==> src/rtl/safe_pkg.sv <==
// Shared sender state encoding, PIN geometry and the reference PIN used by benches.
package safe_pkg;

    localparam int          PIN_BYTES = 4;
    localparam int          BYTE_W    = 8;
    localparam logic [31:0] REF_PIN   = 32'hBAADC0DE;

    typedef enum logic [2:0] {
        S_IDLE,
        S_SEND,
        S_GAP,
        S_WAIT,
        S_RESET_SAFE,
        S_DONE
    } sender_state_e;

    // Most significant byte goes out first.
    function automatic logic [BYTE_W-1:0] pin_byte(input logic [31:0] code, input logic [1:0] idx);
        logic [BYTE_W-1:0] b;
        case (idx)
            2'd0:    b = code[31:24];
            2'd1:    b = code[23:16];
            2'd2:    b = code[15:8];
            default: b = code[7:0];
        endcase
        return b;
    endfunction

endpackage

==> src/rtl/pin_serializer.sv <==
// Emits the four PIN bytes of a candidate with GAP idle cycles between them.
// load presents byte 0 on the next cycle; last marks the fourth byte.
module pin_serializer
    import safe_pkg::*;
#(
    parameter int GAP = 0
) (
    input  logic              clk,
    input  logic              reset,
    input  logic              load,
    input  logic [31:0]       code,
    output logic [BYTE_W-1:0] dout,
    output logic              dout_valid,
    output logic              last,
    output logic              valid_next
);

    localparam logic [7:0] GAP_CYC = 8'(GAP);

    logic [1:0]        idx_q, idx_d;
    logic [7:0]        gap_cnt_q, gap_cnt_d;
    logic              active_q, active_d;
    logic [BYTE_W-1:0] dout_q, dout_d;
    logic              dout_valid_q, dout_valid_d;
    logic              last_q, last_d;

    always_comb begin
        idx_d        = idx_q;
        gap_cnt_d    = gap_cnt_q;
        active_d     = active_q;
        dout_d       = '0;
        dout_valid_d = 1'b0;
        last_d       = 1'b0;
        if (load) begin
            active_d     = 1'b1;
            idx_d        = 2'd1;
            gap_cnt_d    = GAP_CYC;
            dout_d       = pin_byte(code, 2'd0);
            dout_valid_d = 1'b1;
        end else if (active_q) begin
            if (last_q) begin
                active_d = 1'b0;
            end else if (gap_cnt_q != 8'd0) begin
                gap_cnt_d = gap_cnt_q - 8'd1;
            end else begin
                dout_d       = pin_byte(code, idx_q);
                dout_valid_d = 1'b1;
                last_d       = (idx_q == 2'd3);
                idx_d        = idx_q + 2'd1;
                gap_cnt_d    = GAP_CYC;
            end
        end
    end

    always_ff @(posedge clk) begin
        if (reset) begin
            idx_q        <= '0;
            gap_cnt_q    <= '0;
            active_q     <= 1'b0;
            dout_q       <= '0;
            dout_valid_q <= 1'b0;
            last_q       <= 1'b0;
        end else begin
            idx_q        <= idx_d;
            gap_cnt_q    <= gap_cnt_d;
            active_q     <= active_d;
            dout_q       <= dout_d;
            dout_valid_q <= dout_valid_d;
            last_q       <= last_d;
        end
    end

    assign dout       = dout_q;
    assign dout_valid = dout_valid_q;
    assign last       = last_q;
    assign valid_next = dout_valid_d;

endmodule

==> src/rtl/pin_sender.sv <==
// Sends a 32-bit PIN bytewise to a safe and waits for it to unlock.
// Define PIN_SENDER_SWEEP_EN to enable brute-force sweeping of successive candidates.
module pin_sender
    import safe_pkg::*;
#(
    parameter int GAP     = 0,
    parameter int TIMEOUT = 2
) (
    input  logic              clk,
    input  logic              reset,
    input  logic              start,
    input  logic [31:0]       code,
    input  logic              sweep,
    input  logic              unlocked,
    output logic [BYTE_W-1:0] dout,
    output logic              dout_valid,
    output logic              safe_reset,
    output logic              busy,
    output logic              done,
    output logic              success,
    output logic [31:0]       found_code
);

`ifdef PIN_SENDER_SWEEP_EN
    localparam logic SWEEP_EN = 1'b1;
`else
    localparam logic SWEEP_EN = 1'b0;
`endif
    localparam logic [7:0] TMO_CYC = 8'(TIMEOUT);

    sender_state_e state_q, state_d;
    logic [31:0]   cand_q, cand_d;
    logic [31:0]   found_code_q, found_code_d;
    logic [7:0]    wait_cnt_q, wait_cnt_d;
    logic          sweep_q, sweep_d;
    logic          busy_q, busy_d;
    logic          done_q, done_d;
    logic          success_q, success_d;
    logic          safe_reset_q, safe_reset_d;
    logic          ser_load, ser_last, ser_valid, ser_valid_next, ser_last_flag;

    always_comb begin
        state_d      = state_q;
        cand_d       = cand_q;
        found_code_d = found_code_q;
        wait_cnt_d   = wait_cnt_q;
        sweep_d      = sweep_q;
        busy_d       = busy_q;
        success_d    = success_q;
        done_d       = 1'b0;
        safe_reset_d = 1'b0;
        ser_load     = 1'b0;
        case (state_q)
            S_IDLE: if (start) begin
                cand_d       = code;
                sweep_d      = sweep & SWEEP_EN;
                busy_d       = 1'b1;
                success_d    = 1'b0;
                found_code_d = '0;
                ser_load     = 1'b1;
                state_d      = S_SEND;
            end
            S_SEND, S_GAP: begin
                if (ser_last) begin
                    state_d    = S_WAIT;
                    wait_cnt_d = TMO_CYC;
                end else begin
                    state_d = ser_valid_next ? S_SEND : S_GAP;
                end
            end
            S_WAIT: begin
                if (unlocked) begin
                    state_d      = S_DONE;
                    done_d       = 1'b1;
                    success_d    = 1'b1;
                    found_code_d = cand_q;
                end else if (wait_cnt_q == 8'd1) begin
                    // All-ones is the last candidate: never wrap back to zero.
                    if (sweep_q && cand_q != '1) begin
                        state_d      = S_RESET_SAFE;
                        safe_reset_d = 1'b1;
                    end else begin
                        state_d      = S_DONE;
                        done_d       = 1'b1;
                        found_code_d = cand_q;
                    end
                end else begin
                    wait_cnt_d = wait_cnt_q - 8'd1;
                end
            end
            S_RESET_SAFE: begin
                cand_d   = cand_q + 32'd1;
                ser_load = 1'b1;
                state_d  = S_SEND;
            end
            S_DONE: begin
                busy_d  = 1'b0;
                state_d = S_IDLE;
            end
            default: state_d = S_IDLE;
        endcase
    end

    always_ff @(posedge clk) begin
        if (reset) begin
            state_q      <= S_IDLE;
            cand_q       <= '0;
            found_code_q <= '0;
            wait_cnt_q   <= '0;
            sweep_q      <= 1'b0;
            busy_q       <= 1'b0;
            done_q       <= 1'b0;
            success_q    <= 1'b0;
            safe_reset_q <= 1'b0;
        end else begin
            state_q      <= state_d;
            cand_q       <= cand_d;
            found_code_q <= found_code_d;
            wait_cnt_q   <= wait_cnt_d;
            sweep_q      <= sweep_d;
            busy_q       <= busy_d;
            done_q       <= done_d;
            success_q    <= success_d;
            safe_reset_q <= safe_reset_d;
        end
    end

    pin_serializer #(.GAP(GAP)) u_ser (
        .clk        (clk),
        .reset      (reset),
        .load       (ser_load),
        .code       (cand_d),
        .dout       (dout),
        .dout_valid (ser_valid),
        .last       (ser_last_flag),
        .valid_next (ser_valid_next)
    );

    assign ser_last   = ser_valid & ser_last_flag;
    assign dout_valid = ser_valid;
    assign safe_reset = safe_reset_q & SWEEP_EN;
    assign busy       = busy_q;
    assign done       = done_q;
    assign success    = success_q;
    assign found_code = found_code_q;

endmodule

==> config.mk <==
export PLATFORM = ihp-sg13g2
export DESIGN_NAME = pin_sender
export DESIGN_NICKNAME = d
export VERILOG_FILES = /design/src/rtl/safe_pkg.sv /design/src/rtl/pin_serializer.sv /design/src/rtl/pin_sender.sv
export SDC_FILE = /design/constraint.sdc
export NUM_CORES = 1
export LEC_CHECK = 0
export CAP_MARGIN = 20
export CORE_AREA = 18 18 120 224
export CTS_BUF_LIST = sg13g2_buf_16
export DETAILED_ROUTE_END_ITERATION = 7
export DIE_AREA = 0 0 138 242
export DONT_BUFFER_PORTS = 1
export HOLD_SLACK_MARGIN = 0.02
export PLACE_DENSITY_LB_ADDON = 0.2
export SLEW_MARGIN = 15
export SYNTH_ARGS = -nofsm -noshare
export SYNTH_HDL_FRONTEND = slang
export SYNTH_SLANG_ARGS = --single-unit
==> constraint.sdc <==
create_clock -name clk -period 1.8 [get_ports clk]
set_input_delay 0.09 -clock clk [delete_from_list [all_inputs] [get_ports clk]]
set_output_delay 0.09 -clock clk [all_outputs]
set_load 0.05 [all_outputs]
# == Yosys cells after proc, flatten, opt, wreduce, memory -nomap -nowiden ==
# Index checks and enable logic that the tools add are counted.
# word_totals
ff_bits,99
input_bits,37
out_inout_bits,45
elab_cells,101
# op_classes
addsub,4
n_eq_ne,17
muxes,42
bitwise,5
n_reduce_logical,19
# ops
operator,n
32-bit two-way mux,4
32-bit one-hot mux with 2 select lines,2
8-bit two-way mux,8
"32-bit by 1-bit adder with 32-bit output, second input constant",1
8-bit one-hot mux with 3 select lines,1
1-bit two-way mux,17
8-bit one-hot mux with 2 select lines,1
"8-bit by 1-bit subtractor with 8-bit output, second input constant",2
"2-bit inequality test, second input constant",7
3-bit one-hot mux with 4 select lines,1
3-bit AND reduction,4
3-bit two-way mux,3
"8-bit by 1-bit == test with 1-bit output, second input constant",1
2-bit nonzero test,4
8-bit nonzero test,1
"3-bit by 2-bit == test with 1-bit output, second input constant",2
"3-bit == test, second input constant",2
1-bit one-hot mux with 2 select lines,3
2-bit AND reduction,3
2-bit OR reduction,3
5-bit OR reduction,1
"2-bit == test, second input constant",2
2-bit two-way mux,2
1-bit inverter,4
other kinds (8),8

# == Longest topological paths before layout ==
# Gate-level depths: netlist of the first run.
# depth
ltp_word,8
mapped_depth,10
ltp_nobuf,6

# == Hierarchy ==
# Synthesis of the first run repeated with hierarchy kept, for this count alone.
# unflattened
hier_cells,682
area_unflattened_um2,10386.9
# modules_own_cells
module,instances,cells_per_inst,area_per_inst_um2,seq_area_each_um2
pin_sender,1,560,8323.9,3821.1
pin_serializer,1,122,2063.0,1028.8

# == Worst setup path before layout of the first run ==
# Ideal clock, no wire load.
# synth_path
kind,flip-flop to flip-flop
from,reg cand_q[1]
to,reg u_ser.dout_q[7] (netlist: u_ser.dout[7])
setup_ps,125
arrival_ps,1256
required_time_ps,1675
slack_ps,419
path_stages_with_launch,10
n_path_buf,3
period_less_slack_ps,1381
path_cell_list,dfrbpq_1 > buf_8 > nand4_1 > buf_4 > nor4_2 > buf_8 > nand4_1 > mux2_1 > a221oi_1 > o21ai_1
# synth_between
elab_chain_cells,7
# synth_lines
item,line,source
"start, declared",pin_sender.sv:32,"logic [31:0] cand_q, cand_d;"
"start signal, assigned",pin_sender.sv:117,cand_q <= cand_d;
32-bit by 1-bit adder with 32-bit output (*),pin_sender.sv:92,cand_d = cand_q + 32'd1;
32-bit one-hot mux with 2 select lines (*),pin_sender.sv:53,case (state_q)
8-bit one-hot mux with 3 select lines,safe_pkg.sv:20,case (idx)
8-bit two-way mux,pin_serializer.sv:43,end else if (gap_cnt_q != 8'd0) begin
8-bit two-way mux,pin_serializer.sv:41,if (last_q) begin
8-bit two-way mux,pin_serializer.sv:40,end else if (active_q) begin
8-bit two-way mux (*),pin_serializer.sv:34,if (load) begin
"end signal, assigned",pin_serializer.sv:67,dout_q <= dout_d;
"end, declared",pin_serializer.sv:23,"logic [BYTE_W-1:0] dout_q, dout_d;"
# Every way passes the cells marked *; elsewhere a longest branch is shown, timed or not.
# A chain may end at the register's enable or synchronous reset.

# == Final worst setup path of the first run ==
# layout_path
from,reg state_q[0]
to,reg u_ser.dout_q[6] (netlist: u_ser.dout[6])
# layout_between
elab_chain_cells,7
word_cells_on_any_way,9
classes_between,1 x eq/ne; 7 x mux; 1 x reduce/logical
# layout_lines
item,line,source
"start, declared",pin_sender.sv:31,"sender_state_e state_q, state_d;"
"start signal, assigned",pin_sender.sv:116,state_q <= state_d;
3-bit == test / 3-bit zero test (equally long branches),pin_sender.sv:53,
32-bit one-hot mux with 2 select lines,pin_sender.sv:53,
8-bit one-hot mux with 3 select lines,safe_pkg.sv:20,
8-bit two-way mux,pin_serializer.sv:43,
8-bit two-way mux,pin_serializer.sv:41,
8-bit two-way mux,pin_serializer.sv:40,
8-bit two-way mux (*),pin_serializer.sv:34,
# Marks and branches as above.

==> metrics.md, run 1 <==
| Metric | Value |
|---|---|
| Status | `finished, violations left` |
| Failing checks | `fanout limit` |
| Combinational share of power | `0.120` |
| Post-Syn Area | `10120 µm²` |
| Max clock buf depth | `2` |
| Switching fraction of total power | `0.2121` |
| Tcrit/Tclk final | `0.9109` |
| Initial Util | `0.4872` |
| VDD IR max | `7.479 mV` |
| Antenna-violating nets left | `0` |
| RR Startpoint | `state_q[0]$_SDFFE_PP0P_` |
| Crit. End Element | `register` |
| R2R depth | `6` |
| Starting DRT DRC Count | `439` |
| Unrepaired setup endpoints after global routing | `false` |
| Internal power | `4.807 mW` |
| Hold WC Path Type | `primary input to register` |
| # DRC | `0` |
| Most frequent cells in the layout | `dfrbpq_1, tiehi, buf_1, a21oi_1, nand2_1` |
| Placed Cells | `766` |
| Post-DP HPWL | `17560 µm` |
| Slew Viols, Final | `0` |
| CTS root buffer | `buf_16` |
| ANT cells | `0` |
| Fillers | `1139` |
| Yosys cell types | `33` |
| Post-synthesis sequential area ratio | `0.4792` |
| Critical Path Sink | `u_ser.dout[6]$_SDFF_PP0_` |
| Final net count | `841` |
| Pin count of the biggest net entering global routing | `75` |
| Final hold violations | `0` |
| Max-fanout violation count | `1` |
| Non-filler cells, final | `815` |
| Vias/cell | `6.389` |
| Initial antenna violation count | `0` |
| Vias in the first global route | `5032` |
| Max-cap violation count | `0` |
| Req. time, crit path | `1.90 ns` |
| Dpl ws | `0.1714 ns` |
| LEAKAGE | `605.9 nW` |
| GPL Wtd Cong | `0.5071` |
| Tap cells | `0` |
| Seq pwr share | `0.542` |
| Reg2reg end | `u_ser.dout[6]$_SDFF_PP0_` |
| Final TNS setup | `0 ns` |
| CTS buffer count | `17` |
| Rows | `54` |
| Final Skew | `0.007350 ns` |
| Die Footprint | `33400 µm²` |
| Number of port buffers | `0` |
| CTS clock-pin slew for the worst setup and hold paths | `0.03 ns` |
| Vias | `5207` |
| CTS sink count | `99` |
| DR WL/cell | `28.43 µm` |
| Number of H-tree levels | `4` |
| Flop-to-flop setup slack | `0.16 ns` |
| Minimum period implied by the final worst setup slack | `1.640 ns` |
| Synth-to-layout area growth | `17.66%` |
| Achievable frequency | `609.9 MHz` |
| Core Footprint | `20770 µm²` |
| Max FO, Critical Path | `7` |
| Clock power share | `0.338` |
| Die W | `138 µm` |
| Pwr/cell area | `512.4 nW/µm²` |
| Max_slew headroom | `0.8650` |
| Remaining Overflow, GRT | `0` |
| Kind of critical path | `register to register` |
| Reg area | `4850 µm²` |
| Area of the multi-input gates | `4581 µm²` |
| Die H | `242 µm` |
| # setup viols final | `0` |
| Gate Count Post-Synth | `652` |
| GRT Overall Usage | `0.09536` |
| Latest clock arrival within the worst-skew pair | `0.22 ns` |
| Pwr Total | `6.102 mW` |
| Crit path from | `state_q[0]$_SDFFE_PP0P_` |
| Crit start category | `register` |
| Yosys reg bits | `99` |
| Final core utilization | `0.5733` |
| Ports | `82` |
| First-pass GRT wire length | `34910 µm` |
| Worst-Margin Slew | `0.3385 ns` |
| First-pass iteration count of the detailed router | `5` |
| Fraction of layout cells with a size suffix above 1 | `0.03804` |
| Warnings, synthesis | `1` |
| Routed wire length | `23170 µm` |
| Syn Area/Cell | `15.52 µm²` |
| Switching Power | `1.294 mW` |
| Final Worst Setup Slack | `0.1603 ns` |
| Crit path arrival time | `1.74 ns` |
| CTS tree | `built` |
power by group through the flow:
stage | logic, mW | registers [mW] | clock network [mW]
final | 0.733 | 3.30 | 2.06
after global routing | 0.809 | 3.32 | 2.17
after CTS | 0.712 | 3.30 | 2.09
after detailed placement | 0.680 | 3.33 | 0
after global placement | 0.675 | 3.33 | 0
after floorplan | 0.520 | 3.29 | 0
logic make-up (layout without fill, tap and decap cells):
kind of cell / Yosys count / count (layout) / synth area share
compound gates: 148 / 148 / 0.1520
flops: 99 / 99 / 0.4792
mux: 7 / 7 / 0.01255
simple gates: 308 / 308 / 0.2791
buf+inv: 82 / 147 / 0.06705
other cells: 2 / 100 / 0.001434
xor+xnor: 6 / 6 / 0.008606
worst max-delay path: stages, from the launching register on:
cell      delay (ns)
dfrbpq_1        0.21
nor2_1          0.29
nand2_1         0.30
a21o_1          0.17
a221oi_1        0.24
a221oi_1        0.15
or3_1           0.16
through the flow:
stage | area, µm² | hold slack, ns
floorplan | 10830 | 0.2089
global placement | 10860 | 0.1687
detailed placement | 10860 | 0.1724
CTS | 11800 | 0.02034
global route | 11910 | 0.02100
finish | 11910 | 0.04799
registers in the layout (all words and copies together), names as in the netlist:
register          count
state_q               3
cand_q               32
wait_cnt_q            8
success               1
u_ser.last            1
u_ser.gap_cnt_q       8
u_ser.dout_valid      1
u_ser.dout            8
done                  1
u_ser.idx_q           2
busy                  1
found_code           32
u_ser.active_q        1
cells in the mapped netlist:
cell type	count	area, µm²
dfrbpq_1	99	4850
a21oi_1	72	653.2
nand2_1	68	493.5
nand3_1	58	526.2
nor2_1	50	362.9
buf_1	43	312.1
o21ai_1	28	254.0
a221oi_1	26	377.4
nand4_1	22	239.5
inv_1	20	108.9
nor2b_1	18	163.3
nor3_1	18	163.3
and2_1	16	145.2
a22oi_1	14	151.9
nor4_1	13	141.5
and3_1	10	127.0
buf_2	10	90.72
a21o_1	8	101.6
mux2_1	7	127.0
nand2b_1	7	63.50
or3_1	6	76.20
and4_1	5	72.58
buf_4	5	72.58
nor4_2	5	108.9
or2_1	5	45.36
buf_8	4	94.35
nand3b_1	4	50.80
xnor2_1	4	58.06
or4_1	2	29.03
xor2_1	2	29.03
nor3_2	1	16.33
tiehi	1	7.258
tielo	1	7.258
final cells by class:
class                   count  area share
clock buffers              17     0.06476
clock inverters            13    0.005942
inverters                  20    0.009142
multi-input cells         469      0.3847
flip-flops and latches     99      0.4073
tie cells                 100     0.06095
repair buffers             97     0.06719
what timing repair did:
| item | in CTS | in global routing |
|---|---|---|
| setup buffers | 0 | 0 |
| hold buffers | 6 | 1 |
| endpoints found under the hold margin | 74 | 1 |
| resized for setup | 0 | 1 |
| endpoints found under the setup margin | 0 | 1 |
how the worst min path moves through the flow:
stage / from / slack [ns] / to / cells past startpoint
2_1_floorplan: code[26] / 0.21 / cand_q[26]$_SDFF_PP0_ / 2
3_3_place_gp: reset / 0.17 / u_ser.dout_valid$_SDFF_PP0_ / 1
3_5_place_dp: reset / 0.17 / u_ser.dout_valid$_SDFF_PP0_ / 1
4_1_cts: code[18] / 0.02 / cand_q[18]$_SDFF_PP0_ / 2
5_1_grt: code[19] / 0.02 / cand_q[19]$_SDFF_PP0_ / 2
6_report: code[23] / 0.05 / cand_q[23]$_SDFF_PP0_ / 2
layer usage:
layer	vias up	GRT usage	wire, µm
Metal1	2627	-	-
Metal5	-	0	33
Metal4	4	0.004075	1314
Metal3	213	0.1402	9921
Metal2	2363	0.2522	11900
No activity file was read; power rests on OpenSTA's default activity.
==> run 2, diff against run 1 <==
- CORE_AREA: 18 18 120 224 -> 18 18 121 226
- DIE_AREA: 0 0 138 242 -> 0 0 139 244
- SKIP_LAST_GASP: not set -> 1
- SYNTH_HIERARCHICAL: not set -> 1
==> run 2 against run 1 <==
The run still ends with fanout limit unresolved. Critical path depth is 3 higher. Sequential cell count stayed put. Final cell count is 3.7% higher. Critical endpoint is now u_ser/dout[0]$_SDFF_PP0_.
==> metrics.md, run 2 <==
| Metric | Value |
|---|---|
| Status | `finished, violations left` |
| Failing checks | `fanout limit` |
| CTS root buffer | `buf_16` |
| Fraction of layout cells with a size suffix above 1 | `0.06036 (+0.02232)` |
| Mux share of post-synthesis cell area | `0.02795 (+0.01540)` |
| Vias in the first global route | `5136 (+2.1%)` |
| GPL Wtd Cong | `0.5244 (+3.4%)` |
| Final TNS setup | `0 ns (unchanged)` |
| Final Skew | `0.006994 ns (-0.0003568 ns)` |
| ANT cells | `0 (unchanged)` |
| Max-cap violation count | `0 (unchanged)` |
| Slew Viols, Final | `0 (unchanged)` |
| Reg2reg end | `u_ser/dout[0]$_SDFF_PP0_` |
| Final hold violations | `0 (unchanged)` |
| Post-DP HPWL | `18940 µm (+7.9%)` |
| Post-synthesis sequential area ratio | `0.4669 (-0.01231)` |
| Slowest stage delay, CP | `0.27 ns (-0.03 ns)` |
| CTS tree | `built` |
| Number of H-tree levels | `4 (unchanged)` |
| Rows | `54 (unchanged)` |
| First-pass iteration count of the detailed router | `4 (-1)` |
| Tcrit/Tclk final | `0.9248 (+0.01388)` |
| Yosys cell types | `38 (+15%)` |
| Syn Area/Cell | `15.23 µm² (-1.9%)` |
| # setup viols final | `0 (unchanged)` |
| Max clock buf depth | `2 (unchanged)` |
| Max_slew headroom | `0.8486 (-0.01643)` |
| Placed Cells | `805 (+5.1%)` |
| DR WL/cell | `28.40 µm (about the same)` |
| Area of the multi-input gates | `4650 µm² (+1.5%)` |
| Die Footprint | `33920 µm² (+1.6%)` |
| Max Used Layer | `Metal5` |
| Yosys top cell area share | `0.4669 (-0.01231)` |
| Core Footprint | `20970 µm² (+0.94%)` |
| XOR/XNOR Fraction of Synth Area | `0.01397 (+0.005369)` |
| Number of port buffers | `0 (unchanged)` |
| Kind of critical path | `register to register` |
| CTS buffer count | `17 (unchanged)` |
| Vias | `5303 (+1.8%)` |
| Remaining Overflow, GRT | `0 (unchanged)` |
| Crit path depth | `9 (+3)` |
| Metal4 wire len | `1857 µm (+41%)` |
| Unrepaired setup endpoints after global routing | `false` |
| Compound-Gate Fraction of Synth Area | `0.1773 (+0.02527)` |
| Yosys reg bits | `99 (unchanged)` |
| Area leader, netlist | `dfrbpq_1` |
| First-pass GRT wire length | `36560 µm (+4.7%)` |
| Die H | `244 µm (+0.83%)` |
| Crit path cell chain | `nand4_1, buf_1, nor3_1, o21ai_1, a221oi_1, inv_1, mux2_1, o21ai_1, a21oi_2` |
| R2R depth | `9 (+3)` |
| CTS sink count | `99 (unchanged)` |
| Req. time, crit path | `1.89 ns (about the same)` |
| Hold-critical path endpoint | `u_ser/idx_q[1]$_SDFFE_PP0P_` |
| Tap cells | `0 (unchanged)` |
| Crit path from | `cand_q[2]$_SDFF_PP0_` |
| Top-count cell post-synth | `dfrbpq_1` |
| Final net count | `871 (+3.6%)` |
| Most frequent CP cell | `o21ai_1` |
| Gate Count Post-Synth | `682 (+4.6%)` |
| Family with the most delay on the worst path | `compound AO/OA/AOI/OAI gates` |
| Max stage delay cell, worst path | `nand4_1` |
| Hold Crit Start | `reset` |
| Crit. End Element | `register` |
| Post-synthesis simple-gate area fraction | `0.2281 (-0.05101)` |
| CTS clock-pin slew for the worst setup and hold paths | `0.03 ns (about the same)` |
| Pwr/cell area | `504.6 nW/µm² (-1.5%)` |
| RR Startpoint | `cand_q[2]$_SDFF_PP0_` |
| Initial Util | `0.4954 (+0.008167)` |
| VDD IR max | `7.315 mV (-2.2%)` |
| Achievable frequency | `600.7 MHz (-1.5%)` |
| Max FO, Critical Path | `6 (-1)` |
| Die W | `139 µm (+0.72%)` |
| Worst Hold Depth | `2 (unchanged)` |
| Ports | `82 (unchanged)` |
| Primary FF master, synth | `dfrbpq_1` |
| Metal3 Wirelength | `9176 µm (-7.5%)` |
| # DRC | `0 (unchanged)` |
| Most frequent cells in the layout | `dfrbpq_1, tiehi, o21ai_1, inv_1, buf_1` |
| Metal2 WL | `12950 µm (+8.8%)` |
| Antenna-violating nets left | `0 (unchanged)` |
| Crit path arrival time | `1.75 ns (about the same)` |
| Max-fanout violation count | `1 (unchanged)` |
| LEAKAGE | `604.2 nW (-0.27%)` |
| Post-CTS setup buffers | `0 (unchanged)` |
| Warnings, synthesis | `4 (+3)` |
| Non-filler cells, final | `845 (+3.7%)` |
| Synth-to-layout area growth | `17.40%` |
| Latest clock arrival within the worst-skew pair | `0.22 ns (about the same)` |
| Starting DRT DRC Count | `466 (+6.2%)` |
| Routed wire length | `24000 µm (+3.6%)` |
| Flop-to-flop setup slack | `0.14 ns (-0.02 ns)` |
| Fillers | `1160 (+1.8%)` |
| Pin count of the biggest net entering global routing | `33 (-56%)` |
| Initial antenna violation count | `0 (unchanged)` |
| Vias/cell | `6.276 (-1.8%)` |
| Post-Syn Area | `10390 µm² (+2.6%)` |
| Worst-Margin Slew | `0.3797 ns (+0.04120 ns)` |
| Hold WC Path Type | `primary input to register` |
| GRT Overall Usage | `0.09953 (+0.004173)` |
| Buffers & Inverters on Critical Path | `2 (+2)` |
| Crit start category | `register` |
| Reg area | `4850 µm² (unchanged)` |
| Commonest cells post-synth | `dfrbpq_1, o21ai_1, nand2_1` |
| Largest family of logic cells by synthesized area | `simple AND/OR/NAND/NOR gates` |
| Minimum period implied by the final worst setup slack | `1.665 ns (+0.02498 ns)` |
| Largest cells by area after synthesis | `dfrbpq_1, o21ai_1, a21oi_1` |
==> run 2: cells by family after synthesis <==
group	count (synthesis)
DFF	99
other	3
muxes	16
and+or+nand+nor	259
AOI/OAI and AO/OA	184
buffers and inverters	111
xor gates and xnor gates	10
==> run 2: per-layer routing <==
| layer | vias to the layer above | track usage |
|---|---|---|
| Metal5 | - | 0 |
| Metal4 | 5 | 0.01128 |
| Metal3 | 229 | 0.1280 |
| Metal2 | 2394 | 0.2811 |
| Metal1 | 2675 | - |
==> run 2: worst max path at each step <==
stage,slack (ns),to
finish,0.14,u_ser/dout[0]$_SDFF_PP0_
global placement,0.13,u_ser/dout[0]$_SDFF_PP0_
floorplan,0.40,u_ser/dout[0]$_SDFF_PP0_
CTS,0.14,u_ser/dout[0]$_SDFF_PP0_
global route,0.008,u_ser/dout[3]$_SDFF_PP0_
detailed placement,0.15,u_ser/dout[0]$_SDFF_PP0_
==> run 2: cell type report <==
cell class	count	share of cell area
clock inverters	13	0.005803
clock buffers	17	0.06323
inverters	59	0.02648
repair buffers	88	0.06591
flip-flops and latches	99	0.3977
tie cells	100	0.05951
multi-input cells	469	0.3813
==> run 2: metrics by stage <==
step	hold slack [ns]	worst slack, ns	utilization	power, mW	instance area (µm²)
after floorplan	0.1427	0.4028	-	3.865	11090
after global placement	0.1702	0.1341	0.5361	4.057	11240
after detailed placement	0.1726	0.1511	0.5361	4.073	11240
after CTS	0.02177	0.1363	0.5786	6.164	12130
after global routing	0.03029	0.007592	0.5816	6.363	12190
final	0.03181	0.1354	0.5816	6.153	12190
==> run 2: timing repair <==
action	in CTS	in global routing
hold endpoints to repair	32	1
gates resized for setup	0	1
hold buffers	3	1
endpoints found under the setup margin	0	3
==> run 2: report_power, final <==
group | internal [mW] | switching, mW
clock network | 1.38 | 0.685
logic | 0.285 | 0.498
registers | 3.17 | 0.131
total | 4.84 | 1.31
==> run 3, diff against run 2 <==
- CORE_AREA: 18 18 121 226 -> 22 22 125 230
- DIE_AREA: 0 0 139 244 -> 0 0 147 252
- PLACE_DENSITY: not set -> 0.65
- PLACE_DENSITY_LB_ADDON: 0.2 -> not set
==> run 3 against run 2 <==
The flow still finishes with violations (fanout limit). Combinational power down 6.3%. Fmax down 0.93%. Non-clock buffer count down 15. Sequential power about the same. Design area down 1.4%. Final cell count down 1.8%. Via count down 0.85%. Sequential cell count unchanged. Clock power about the same. Count of clock-buffer cells in the layout unchanged. Utilization down 0.84 points.
==> metrics.md, run 3 (synthesis results as in run 2) <==
| Metric | Value |
|---|---|
| Req. time, crit path | `1.89 ns (about the same)` |
| Most frequent cells in the layout | `dfrbpq_1, tiehi, o21ai_1, inv_1, nand2_1` |
| First-pass iteration count of the detailed router | `5 (+1)` |
| Unrepaired setup endpoints after global routing | `false` |
| Core Footprint | `20970 µm² (unchanged)` |
| Post-DP HPWL | `18810 µm (-0.67%)` |
| Die Footprint | `37040 µm² (+9.2%)` |
| GRT Overall Usage | `0.08702 (-0.01252)` |
| CTS sink count | `99 (unchanged)` |
| Number of H-tree levels | `4 (unchanged)` |
| First-pass GRT wire length | `35420 µm (-3.1%)` |
| Vias/cell | `6.335 (+0.94%)` |
| Hold_ws | `0.04002 ns (+0.008208 ns)` |
| Tcrit/Tclk final | `0.9335 (+0.008685)` |
| Vias | `5258 (-0.85%)` |
| Initial antenna violation count | `0 (unchanged)` |
| Worst-Margin Slew | `0.5312 ns (+0.1515 ns)` |
| Latest clock arrival within the worst-skew pair | `0.22 ns (about the same)` |
| Final Skew | `0.005471 ns (-0.001523 ns)` |
| Slew Viols, Final | `0 (unchanged)` |
| Minimum period implied by the final worst setup slack | `1.680 ns (+0.01563 ns)` |
| Status | `finished, violations left` |
| Max-fanout violation count | `1 (unchanged)` |
| Crit. End Element | `register` |
| Max-cap violation count | `0 (unchanged)` |
| Max clock buf depth | `2 (unchanged)` |
| VDD IR max | `6.116 mV (-16%)` |
| Routed wire length | `23600 µm (-1.7%)` |
| Starting DRT DRC Count | `300 (-36%)` |
| Crit path arrival time | `1.77 ns (+0.02 ns)` |
| Max FO, Critical Path | `6 (unchanged)` |
| DR WL/cell | `28.43 µm (+0.10%)` |
| # setup viols final | `0 (unchanged)` |
| Die H | `252 µm (+3.3%)` |
| CTS root buffer | `buf_16` |
| Pin count of the biggest net entering global routing | `32 (-3.0%)` |
| LEAKAGE | `607.7 nW (+0.57%)` |
| CTS tree | `built` |
| GPL Wtd Cong | `0.5417 (+3.3%)` |
| Kind of critical path | `register to register` |
| Antenna-violating nets left | `0 (unchanged)` |
| Tap cells | `0 (unchanged)` |
| Rows | `54 (unchanged)` |
| Number of port buffers | `0 (unchanged)` |
| Pwr/cell area | `507.1 nW/µm² (+0.50%)` |
| CTS clock-pin slew for the worst setup and hold paths | `0.03 ns (about the same)` |
| Synth-to-layout area growth | `15.70%` |
| Final hold violations | `0 (unchanged)` |
| Crit start category | `register` |
| Failing checks | `fanout limit` |
| Initial Util | `0.4954 (unchanged)` |
| # DRC | `0 (unchanged)` |
| Final TNS setup | `0 ns (unchanged)` |
| Fraction of layout cells with a size suffix above 1 | `0.06024 (-0.0001141)` |
| Vias in the first global route | `5024 (-2.2%)` |
| Final net count | `856 (-1.7%)` |
| Remaining Overflow, GRT | `0 (unchanged)` |
| ANT cells | `0 (unchanged)` |
| Hold WC Path Type | `primary input to register` |
| CTS buffer count | `17 (unchanged)` |
| Ports | `82 (unchanged)` |
| Max_slew headroom | `0.7881 (-0.06042)` |
| Achievable frequency | `595.1 MHz (-0.93%)` |
| Die W | `147 µm (+5.8%)` |
-- run 3: changes by cell type in the layout (fill, tap and decap cells not counted), sizes merged --
cell,delta
dlygate4sd3,-1
buf,-14
-- run 3: repair_timing --
item,CTS,global route
setup endpoints to repair,0,5
hold buffers,3,0
endpoints found under the hold margin,31,0
gates resized for setup,0,4
setup buffers,0,3
-- run 3: per-layer routing --
metal / track usage / wire [µm] / up-vias
Metal5: 0 / 65 / -
Metal4: 0.009820 / 1689 / 10
Metal3: 0.1155 / 9089 / 223
Metal2: 0.2374 / 12760 / 2374
Metal1: - / - / 2651
-- run 3: path summary, 6_finish.rpt --
path | startpoint | end | slack, ns | cells after the start
hold reg to reg | u_ser/gap_cnt_q[7]$_SDFFE_PP0P_ | u_ser/gap_cnt_q[7]$_SDFFE_PP0P_ | 0.30 | 1
setup reg to reg | cand_q[8]$_SDFF_PP0_ | u_ser/dout[5]$_SDFF_PP0_ | 0.12 | 8
hold / removal | reset | u_ser/gap_cnt_q[6]$_SDFFE_PP0P_ | 0.04 | 2
setup / recovery | cand_q[8]$_SDFF_PP0_ | u_ser/dout[5]$_SDFF_PP0_ | 0.12 | 8
-- run 3: stage by stage --
step / cells / worst slack [ns] / utilization / cell area (µm²) / power, mW
finish: 830 / 0.1197 / 0.5732 / 12020 / 6.094
global route: 830 / 0.0003617 / 0.5732 / 12020 / 6.301
CTS: 823 / 0.05452 / 0.5694 / 11940 / 6.121
detailed placement: 790 / 0.07889 / 0.5269 / 11050 / 4.025
global placement: 790 / 0.1097 / 0.5269 / 11050 / 4.007
floorplan: 779 / 0.4028 / - / 11090 / 3.865
-- run 3: layout make-up --
| cell class | count | area (µm²) |
|---|---|---|
| Fill cell | 1187 | 8949 |
| Sequential cell | 99 | 4850 |
| Multi-Input combinational cell | 469 | 4674 |
| Clock buffer | 17 | 771.1 |
| Tie cell | 100 | 725.8 |
| Timing Repair Buffer | 73 | 604.2 |
| Inverter | 59 | 323.0 |
| Clock inverter | 13 | 70.76 |
-- run 3: worst max-delay path, stage by stage, from the launching register on --
cell and delay [ns]:
dfrbpq_1 0.24, and4_1 0.25, nand2_1 0.22, nor3_1 0.20, mux2_1 0.22, o21ai_1 0.12
mux2_1 0.15, o21ai_1 0.09, a21oi_2 0.07
-- run 3: power breakdown --
group / total [mW] / internal, mW / switching [mW]
clock: 2.06 / 1.38 / 0.676
combinational: 0.734 / 0.254 / 0.481
sequential: 3.30 / 3.17 / 0.131
